[config.mk]
export PLATFORM = ihp-sg13g2
export DESIGN_NAME = lmg_host_master
export DESIGN_NICKNAME = d
export VERILOG_FILES = /design/src/rtl/lmg_host_master.sv
export SDC_FILE = /design/constraint.sdc
export NUM_CORES = 1
export LEC_CHECK = 0
export BUFFER_PORTS_ARGS = -buffer_cell sg13g2_buf_1
export CAP_MARGIN = 40
export CORE_ASPECT_RATIO = 1.5
export CORE_MARGIN = 25
export CORE_UTILIZATION = 40
export DETAILED_ROUTE_END_ITERATION = 6
export PLACE_DENSITY = 0.7
export SETUP_SLACK_MARGIN = 0.02
export SYNTH_ARGS = -nofsm -noshare
export SYNTH_HDL_FRONTEND = slang
export SYNTH_SLANG_ARGS = --single-unit
[constraint.sdc]
create_clock -name clk -period 2.65 [get_ports clk]
set_input_delay 0.265 -clock clk [delete_from_list [all_inputs] [get_ports clk]]
set_output_delay 0.265 -clock clk [all_outputs]
set_load 0.02 [all_outputs]
[src/rtl/lmg_host_master.sv]
// lmg_host_master: Avalon-MM master that loads a board into the move-generator control
// slave, starts it, polls for done and streams the move list out. Optional macro: LMG_HOST_TIMEOUT_EN.
module lmg_host_master #(
  parameter int DATA_WIDTH  = 32,
  parameter int ADDR_WIDTH  = 13,
  parameter int READ_CYCLES = 3,
  parameter int MAX_MOVES   = 100,
  parameter int POLL_LIMIT  = 4096
) (
  input  logic                    clk,
  input  logic                    reset,
  input  logic                    cmd_valid,
  output logic                    cmd_ready,
  input  logic [255:0]            cmd_board,
  input  logic [2:0]              cmd_ep_col,
  output logic [ADDR_WIDTH-1:0]   master_address,
  output logic                    master_read,
  output logic                    master_write,
  output logic [DATA_WIDTH-1:0]   master_writedata,
  output logic [DATA_WIDTH/8-1:0] master_byteenable,
  input  logic [DATA_WIDTH-1:0]   master_readdata,
  output logic                    res_valid,
  input  logic                    res_ready,
  output logic [DATA_WIDTH-1:0]   res_data,
  output logic                    res_last,
  output logic                    busy,
  output logic [7:0]              count,
  output logic                    error
);

  typedef enum logic [3:0] {
    S_IDLE      = 4'd0,
    S_WR_BOARD  = 4'd1,
    S_WR_CTRL   = 4'd2,
    S_WR_START  = 4'd3,
    S_POLL      = 4'd4,
    S_RD_COUNT  = 4'd5,
    S_RD_MOVES  = 4'd6,
    S_RES_OUT   = 4'd7,
    S_CLR_START = 4'd8
  } state_t;

  localparam logic [7:0]            CYC_LAST   = 8'(READ_CYCLES - 1);
  localparam logic [7:0]            MAX_CNT    = 8'(MAX_MOVES);
  localparam logic [ADDR_WIDTH-1:0] ADDR_CTRL  = ADDR_WIDTH'(0);
  localparam logic [ADDR_WIDTH-1:0] ADDR_BOARD = ADDR_WIDTH'(2);
  localparam logic [ADDR_WIDTH-1:0] ADDR_COUNT = ADDR_WIDTH'(16);
  localparam logic [ADDR_WIDTH-1:0] ADDR_MOVES = ADDR_WIDTH'(17);

  state_t                  state_r, state_nxt_s;
  logic [7:0]              idx_r, idx_nxt_s;
  logic [7:0]              cyc_r, cyc_nxt_s;
  logic [255:0]            board_r, board_nxt_s;
  logic [2:0]              ep_r, ep_nxt_s;
  logic [7:0]              count_r, count_nxt_s;
  logic                    rd_last_s;
  logic                    poll_expired_s;
  logic [7:0]              clamp_s;

  logic                    cmd_ready_r, busy_r, read_r, write_r, res_valid_r, res_last_r;
  logic [ADDR_WIDTH-1:0]   address_r;
  logic [DATA_WIDTH-1:0]   wdata_r, res_data_r;
  logic                    rd_nxt_s, wr_nxt_s, res_last_nxt_s;
  logic [ADDR_WIDTH-1:0]   addr_nxt_s;
  logic [DATA_WIDTH-1:0]   wdata_nxt_s, ctrl_s, res_data_nxt_s;

  assign rd_last_s = (cyc_r == CYC_LAST);
  assign clamp_s   = (master_readdata > DATA_WIDTH'(MAX_MOVES)) ? MAX_CNT : master_readdata[7:0];

`ifdef LMG_HOST_TIMEOUT_EN
  logic [15:0] poll_cnt_r;
  logic        error_r;

  // Poll-read counter and sticky timeout flag, cleared by the next accepted command.
  always_ff @(posedge clk or negedge reset) begin
    if (!reset) begin
      poll_cnt_r <= 16'd0;
      error_r    <= 1'b0;
    end else begin
      if (state_r == S_WR_START) begin
        poll_cnt_r <= 16'd0;
      end else if (state_r == S_POLL && rd_last_s) begin
        poll_cnt_r <= poll_cnt_r + 16'd1;
      end else begin
        poll_cnt_r <= poll_cnt_r;
      end
      if (state_r == S_IDLE && cmd_valid) begin
        error_r <= 1'b0;
      end else if (state_r == S_POLL && rd_last_s && !master_readdata[1] && poll_expired_s) begin
        error_r <= 1'b1;
      end else begin
        error_r <= error_r;
      end
    end
  end

  assign poll_expired_s = (poll_cnt_r == 16'(POLL_LIMIT - 1));
  assign error          = error_r;
`else
  assign poll_expired_s = 1'b0;
  assign error          = 1'b0;
`endif

  // State register plus the job context it walks through.
  always_ff @(posedge clk or negedge reset) begin
    if (!reset) begin
      state_r <= S_IDLE;
      idx_r   <= 8'd0;
      cyc_r   <= 8'd0;
      board_r <= 256'd0;
      ep_r    <= 3'd0;
      count_r <= 8'd0;
    end else begin
      state_r <= state_nxt_s;
      idx_r   <= idx_nxt_s;
      cyc_r   <= cyc_nxt_s;
      board_r <= board_nxt_s;
      ep_r    <= ep_nxt_s;
      count_r <= count_nxt_s;
    end
  end

  // Next-state logic: idx_r counts board words, then moves; cyc_r times each read.
  always_comb begin
    state_nxt_s = state_r;
    idx_nxt_s   = idx_r;
    cyc_nxt_s   = cyc_r;
    board_nxt_s = board_r;
    ep_nxt_s    = ep_r;
    count_nxt_s = count_r;
    case (state_r)
      S_IDLE: begin
        if (cmd_valid) begin
          state_nxt_s = S_WR_BOARD;
          idx_nxt_s   = 8'd0;
          board_nxt_s = cmd_board;
          ep_nxt_s    = cmd_ep_col;
        end else begin
          state_nxt_s = S_IDLE;
        end
      end
      S_WR_BOARD: begin
        if (idx_r == 8'd7) begin
          state_nxt_s = S_WR_CTRL;
        end else begin
          idx_nxt_s = idx_r + 8'd1;
        end
      end
      S_WR_CTRL:  state_nxt_s = S_WR_START;
      S_WR_START: begin
        state_nxt_s = S_POLL;
        cyc_nxt_s   = 8'd0;
      end
      S_POLL: begin
        if (rd_last_s) begin
          cyc_nxt_s = 8'd0;
          if (master_readdata[1]) begin
            state_nxt_s = S_RD_COUNT;
          end else if (poll_expired_s) begin
            state_nxt_s = S_CLR_START;
          end else begin
            state_nxt_s = S_POLL;
          end
        end else begin
          cyc_nxt_s = cyc_r + 8'd1;
        end
      end
      S_RD_COUNT: begin
        if (rd_last_s) begin
          cyc_nxt_s   = 8'd0;
          idx_nxt_s   = 8'd0;
          count_nxt_s = clamp_s;
          if (clamp_s == 8'd0) begin
            state_nxt_s = S_CLR_START;
          end else begin
            state_nxt_s = S_RD_MOVES;
          end
        end else begin
          cyc_nxt_s = cyc_r + 8'd1;
        end
      end
      S_RD_MOVES: begin
        if (rd_last_s) begin
          state_nxt_s = S_RES_OUT;
        end else begin
          cyc_nxt_s = cyc_r + 8'd1;
        end
      end
      S_RES_OUT: begin
        if (res_ready) begin
          cyc_nxt_s = 8'd0;
          if (idx_r == count_r - 8'd1) begin
            state_nxt_s = S_CLR_START;
          end else begin
            state_nxt_s = S_RD_MOVES;
            idx_nxt_s   = idx_r + 8'd1;
          end
        end else begin
          state_nxt_s = S_RES_OUT;
        end
      end
      S_CLR_START: state_nxt_s = S_IDLE;
      default:     state_nxt_s = S_IDLE;
    endcase
  end

  // Output logic: computed from the next state so every output lands in a register.
  always_comb begin
    wr_nxt_s       = 1'b0;
    rd_nxt_s       = 1'b0;
    addr_nxt_s     = ADDR_CTRL;
    wdata_nxt_s    = {DATA_WIDTH{1'b0}};
    ctrl_s         = DATA_WIDTH'({ep_nxt_s, 5'b00000});
    res_data_nxt_s = res_data_r;
    res_last_nxt_s = res_last_r;
    case (state_nxt_s)
      S_WR_BOARD: begin
        wr_nxt_s    = 1'b1;
        addr_nxt_s  = ADDR_BOARD + ADDR_WIDTH'(idx_nxt_s);
        wdata_nxt_s = DATA_WIDTH'(board_nxt_s[{idx_nxt_s[2:0], 5'd0} +: 32]);
      end
      S_WR_CTRL, S_CLR_START: begin
        wr_nxt_s    = 1'b1;
        wdata_nxt_s = ctrl_s;
      end
      S_WR_START: begin
        wr_nxt_s    = 1'b1;
        wdata_nxt_s = ctrl_s | DATA_WIDTH'(1);
      end
      S_POLL: rd_nxt_s = 1'b1;
      S_RD_COUNT: begin
        rd_nxt_s   = 1'b1;
        addr_nxt_s = ADDR_COUNT;
      end
      S_RD_MOVES: begin
        rd_nxt_s   = 1'b1;
        addr_nxt_s = ADDR_MOVES + ADDR_WIDTH'(idx_nxt_s);
      end
      default: begin
        wr_nxt_s = 1'b0;
        rd_nxt_s = 1'b0;
      end
    endcase
    if (state_r == S_RD_MOVES && rd_last_s) begin
      res_data_nxt_s = master_readdata;
      res_last_nxt_s = (idx_r == count_r - 8'd1);
    end else if (res_valid_r && res_ready) begin
      res_last_nxt_s = 1'b0;
    end else begin
      res_last_nxt_s = res_last_r;
    end
  end

  // Output registers; reset releases the bus in the same cycle.
  always_ff @(posedge clk or negedge reset) begin
    if (!reset) begin
      cmd_ready_r <= 1'b1;
      busy_r      <= 1'b0;
      read_r      <= 1'b0;
      write_r     <= 1'b0;
      address_r   <= ADDR_CTRL;
      wdata_r     <= {DATA_WIDTH{1'b0}};
      res_valid_r <= 1'b0;
      res_data_r  <= {DATA_WIDTH{1'b0}};
      res_last_r  <= 1'b0;
    end else begin
      cmd_ready_r <= (state_nxt_s == S_IDLE);
      busy_r      <= (state_nxt_s != S_IDLE);
      read_r      <= rd_nxt_s;
      write_r     <= wr_nxt_s;
      address_r   <= addr_nxt_s;
      wdata_r     <= wdata_nxt_s;
      res_valid_r <= (state_nxt_s == S_RES_OUT);
      res_data_r  <= res_data_nxt_s;
      res_last_r  <= res_last_nxt_s;
    end
  end

  assign cmd_ready         = cmd_ready_r;
  assign busy              = busy_r;
  assign master_read       = read_r;
  assign master_write      = write_r;
  assign master_address    = address_r;
  assign master_writedata  = wdata_r;
  assign master_byteenable = {(DATA_WIDTH/8){1'b1}};
  assign res_valid         = res_valid_r;
  assign res_data          = res_data_r;
  assign res_last          = res_last_r;
  assign count             = count_r;

endmodule

==> results of run 1 <==
[placed cells by master (no fill, tap or decap), drive strengths merged, types with 4 or more instances in the layout]
master	netlist	routed
tielo	1	6
a221oi	8	8
buf	92	606
or2	8	8
nor3	11	11
nor2	30	30
inv	55	55
nor2b	9	9
and2	12	12
o21ai	45	45
nand4	11	11
and3	4	4
nand2	41	41
mux2	295	295
a21oi	21	21
nand3	26	26
a22oi	34	34
a21o	6	6
tiehi	1	4
dfrbpq	365	365
mux4	64	64
nor4	16	16
[cell type report]
type | instances | area, sq um | area share [%]
sequential | 365 | 17900 | 50.1
timing repair buffer | 548 | 4170 | 11.7
inverter | 55 | 301 | 0.844
multi-input combinational | 655 | 10700 | 29.9
tie | 10 | 72.6 | 0.203
clock buffer | 58 | 2610 | 7.31
[worst max-delay path: stages, from the launching register on]
cell      delay, ns
dfrbpq_1       0.23
or4_1          0.27
nor3_1         0.13
mux2_1         0.23
nor4_2         0.32
nor4_1         0.14
nor4_2         0.22
inv_2          0.09
nor2_2         0.08
buf_2          0.21
buf_1          0.24
a22oi_1        0.10
inv_1          0.05
[cells by family (layout without fill, tap and decap cells)]
kind of cell | after synthesis | in the layout | share of synthesized area [%]
AOI/OAI and AO/OA | 114 | 114 | 3.91
muxes | 359 | 359 | 26.3
xor gates and xnor gates | 5 | 5 | 0.245
buffers and inverters | 147 | 661 | 3.76
and+or+nand+nor | 177 | 177 | 5.50
DFF | 365 | 365 | 60.3
other | 2 | 10 | 0.0489
[how the worst max path moves through the flow]
stage,start,to,slack [ns],cells after the start
after global placement,count[0],master_writedata[17],0.29,12
after global routing,cyc_r[2],master_writedata[11],0.05,12
after floorplan,count[0],master_writedata[13],0.56,14
after detailed placement,cyc_r[3],master_writedata[29],0.22,12
final,count[0],master_writedata[20],0.21,12
after CTS,cyc_r[3],master_writedata[11],0.22,12
[what timing repair did]
action	in CTS	in global routing
hold endpoints to repair	0	0
hold buffers	0	0
endpoints found under the setup margin	0	10
setup buffers	0	1
[metal layers]
layer | up-vias | track usage (%) | part of all wire [%]
Metal5 | - | 0 | 0
Metal4 | 0 | 0.114 | 1.5
Metal3 | 171 | 14.7 | 50
Metal2 | 5273 | 18.9 | 49
Metal1 | 5643 | - | -
[stage by stage]
stage / power, W / hold slack [ns] / std cells
3_5_place_dp: 0.0190 / 0.285 / 1632
4_1_cts: 0.0238 / 0.137 / 1690
3_3_place_gp: 0.0189 / 0.277 / 1632
6_report: 0.0237 / 0.191 / 1691
5_1_grt: 0.0247 / 0.134 / 1691
2_1_floorplan: 0.0171 / 0.279 / 1177
[state kept, by name (all words and copies together) (netlist names)]
| name | flops |
|---|---|
| master_writedata | 32 |
| master_write | 1 |
| res_data | 32 |
| busy | 1 |
| cmd_ready | 1 |
| count | 7 |
| master_read | 1 |
| state_r | 4 |
| cyc_r | 8 |
| idx_r | 8 |
| master_address | 9 |
| ep_r | 3 |
| board_r | 256 |
| res_last | 1 |
| res_valid | 1 |
[power groups by stage]
| stage | registers, W | logic (W) | clock network, W |
|---|---|---|---|
| finish | 0.0116 | 0.00740 | 0.00476 |
| global placement | 0.0116 | 0.00729 | 0 |
| global route | 0.0117 | 0.00797 | 0.00500 |
| floorplan | 0.0117 | 0.00540 | 0 |
| CTS | 0.0116 | 0.00745 | 0.00480 |
| detailed placement | 0.0116 | 0.00742 | 0 |
==> impl_metrics.ini, run 1 <==
[place]
post_dp_cell_area_sq_um = 33100
gp_congestion = 0.616
dp_hpwl_mm = 55.3
numPortBuffers = 380
dp_slack_ns = 0.218

[critical_path]
crit_path_start_kind = flip-flop
reg2reg_slack_ns = 0.21
crit_path_end_kind = flip-flop
r2r-end = master_writedata[20]
path_max_fanout = 8
ff2ff_path_depth = 12
cp.arrival_ns = 2.60
worst-setup-path-type = flip-flop to flip-flop
worst_r2r_startpoint = count[0]
cp_data_required_time_ns = 2.80

[timing]
finalHoldViolCount = 0
fin_ws_ns = 0.208
period_share_pct = 92.2
tightest_slew_ns = 0.906
maxSlewHeadroom_pct = 63.9
finalSetupTns_ns = 0
finClkSkew_ns = 0.00705
slew_viol_final = 0
rsz0062_at_grt = false
fmax_mhz = 409
period_needed_ns = 2.44
drv_fanout = 0
setup_viol = 0

[route]
wl_metal2_mm = 33.1
drt_iter0_drc = 602
wl_per_cell_um = 40.3
dr_wl_metal3_mm = 34.0
firstDrtPassIters = 4
drc_errors = 0
ant_nets = 0
routed_via_density = 6.56
via_count = 11100
metal4_length_mm = 1.04
totalWireLength_mm = 68.2

[synth]
synth_cell_type_count = 36
yosysTopAreaCell = dfrbpq_1
synth_warnings = 1
synth_area_leaders = dfrbpq_1, mux2_1, mux4_1
netlist_area_sq_um = 29700
yosys-top-cells-count = dfrbpq_1, mux2_1, mux4_1
synth_seq_area_share_pct = 60.3
postSynthCellCount = 1169
syn_area_per_cell_sq_um = 25.4
ys_ff_latch = 365
synth_ff_type = dfrbpq_1
synth_top_area_share_pct = 60.3
synth_most_common_cell = dfrbpq_1

[flow_run]
max_cap_viol_count = 0

[power_and_ir_drop]
ir_drop_uv = 8000
power_frac_seq_pct = 48.7
combPwrFrac_pct = 31.2
swShare_pct = 23.5
pwr-share-clk_pct = 20.1
power_leakage_nw = 2600
switching_power_w = 0.00557
power_density_nw_per_um2 = 665
p_int_w = 0.0182

[clock_network]
ctsRootBufferMaster = buf_16
cts_buffers = 55
clk_latency_ns = 0.28
clk_pin_slew_ns = 0.02
htreeDepth = 3
max-clock-path-buffers = 3
cts_tree = done
cts_resized = 0
numClockSinks = 365

[global_routing]
track_usage_pct = 8.35
globalRouteOverflowTotal = 0
antenna_found_initial = 0
grt_max_degree = 9
grt_pass1_wl_mm = 97.9
grt_pass1_vias = 12200

[floorplan]
io_pins = 391
chipWidth_um = 272
initial_core_util_pct = 40.7
coreArea_sq_um = 72900
num_rows = 87
fp.dieH_um = 384
die_area_sq_um = 104000
taps = 0

[status]
run_status = finished clean

[worst_hold_path]
hold_depth = 2
hold_start = master_readdata[20]
hold_end = res_data[20]
hold_path_class = primary input to flip-flop

[final_layout]
nets = 1985
fillers = 3907
fin_area_sq_um = 35700
syn_to_final_growth_pct = 20.3
antenna-diode-count = 0
drive_above_1_share_pct = 6.51
utilization_pct = 48.9
No activity file was read; power rests on OpenSTA's default activity.
==> run 2: changes to the inputs <==
CORE_ASPECT_RATIO = 0.5   (was 1.5)
CORE_UTILIZATION = 55   (was 40)
PLACE_DENSITY = 0.9   (was 0.7)
==> run 2 against run 1 <==
- register-to-register slack about the same
- combinational power about the same
- first-iteration DRC count up 18%
- total power about the same
- cell count down 0.71%
- via count up 3.1%
- critical endpoint is now master_writedata[14]
- largest cell class unchanged
- die area down 22%
- setup slack worse by 0.011 ns
- sequential power about the same
==> impl_metrics.ini, run 2 (synthesis gave the netlist of run 1 again) <==
[place]
numPortBuffers = 380
gp_congestion = 0.486
dp_hpwl_mm = 52.3

[clock_network]
cts_buffers = 55
clk_pin_slew_ns = 0.02
max-clock-path-buffers = 3
post-cts-setup-buffers = 0
hold_buffers = 0
cts_tree = done
cts_resized = 0
numClockSinks = 365
ctsRootBufferMaster = buf_16
clk_latency_ns = 0.27
htreeDepth = 3

[critical_path]
worst_r2r_startpoint = cyc_r[2]
path_max_fanout = 8
crit_path_start_kind = flip-flop
cp-startpoint = cyc_r[2]
cp.arrival_ns = 2.60
worst-setup-path-type = flip-flop to flip-flop
crit_path_end_kind = flip-flop
cp_data_required_time_ns = 2.80

[timing]
worst_hold_slack_ns = 0.198
slew_viol_final = 0
rsz0062_at_grt = false
period_needed_ns = 2.45
period_share_pct = 92.6
maxSlewHeadroom_pct = 81.8
fmax_mhz = 408
finalSetupTns_ns = 0
drv_fanout = 0
finClkSkew_ns = 0.00503
tightest_slew_ns = 0.457
finalHoldViolCount = 0
setup_viol = 0

[route]
ant_nets = 0
via_count = 11400
routed_via_density = 6.81
totalWireLength_mm = 65.8
firstDrtPassIters = 5
drt_iter0_drc = 709
wl_per_cell_um = 39.2
drc_errors = 0

[final_layout]
largest_register_ffs = 256
final_common_cell = buf_1
nets = 1973
antenna-diode-count = 0
drive_above_1_share_pct = 5.60
mostFrequentLayoutCells = buf_1, dfrbpq_1, mux2_1
utilization_pct = 66.7
largest-register = board_r
syn_to_final_growth_pct = 19.8

[flow_run]
max_cap_viol_count = 0

[floorplan]
num_rows = 43
initial_core_util_pct = 55.7
taps = 0
chipWidth_um = 378
die_area_sq_um = 81100
io_pins = 391
fp.dieH_um = 214
coreArea_sq_um = 53300

[worst_hold_path]
hold_start = master_readdata[11]
hold_path_class = primary input to flip-flop

[global_routing]
grt_pass1_wl_mm = 94.7
antenna_found_initial = 0
grt_pass1_vias = 11900
grt_max_degree = 9
globalRouteOverflowTotal = 0
track_usage_pct = 10.2

[power_and_ir_drop]
fin_total_pwr_w = 0.0237
power_leakage_nw = 1410
ir_drop_uv = 6850
power_density_nw_per_um2 = 667

[status]
run_status = finished clean
==> run 2: cell types whose count changed in the layout (fill, tap and decap cells not counted), sizes merged <==
cell,change
buf,-12
==> run 2: metrics by stage <==
step	cell area, sq um	std cells	setup slack, ns
floorplan	29700	1177	0.560
global placement	32900	1621	0.380
detailed placement	32900	1621	0.299
CTS	35500	1679	0.249
global route	35500	1679	0.0498
finish	35500	1679	0.196
==> run 2: critical path, stage by stage, from the launching register on <==
cell and delay (ns):
dfrbpq_1 0.19, nor4_1 0.17, and4_1 0.29, o21ai_1 0.14
a221oi_1 0.18, o21ai_1 0.19, a22oi_1 0.18, buf_8 0.13
buf_2 0.12, buf_2 0.22, mux4_1 0.31, a22oi_1 0.15
inv_1 0.06
==> run 2: worst paths after layout <==
kind | endpoint | slack [ns] | depth (start not counted)
setup / recovery | master_writedata[14] | 0.20 | 12
hold / removal | res_data[11] | 0.20 | 2
setup reg to reg | master_writedata[14] | 0.20 | 12
hold reg to reg | res_data[0] | 0.28 | 2
max in group asynchronous | board_r[201] | 1.38 | 5
min in group asynchronous | board_r[219] | 0.50 | 2
==> run 2: report_power, final <==
group / switching, W / total, W / internal (W)
Combinational: 0.00341 / 0.00740 / 0.00399
Sequential: 0.000587 / 0.0116 / 0.0110
Clock: 0.00158 / 0.00474 / 0.00315
==> run 2: per-layer routing <==
metal	global-route usage (%)	vias up	share of wire, %	wire length [um]
Metal1	-	5597	-	-
Metal5	0	-	0.0061	4
Metal4	0.605	2	4.1	2700
Metal2	30.1	5524	63	41700
Metal3	12.1	309	32	21400
==> run 2: area by class of cell <==
class	count	area, sq um
flip-flops and latches	365	17900
inverters	55	301
repair buffers	536	4020
multi-input cells	655	10700
clock buffers	58	2610
tie cells	10	72.6
fillers	2205	17700
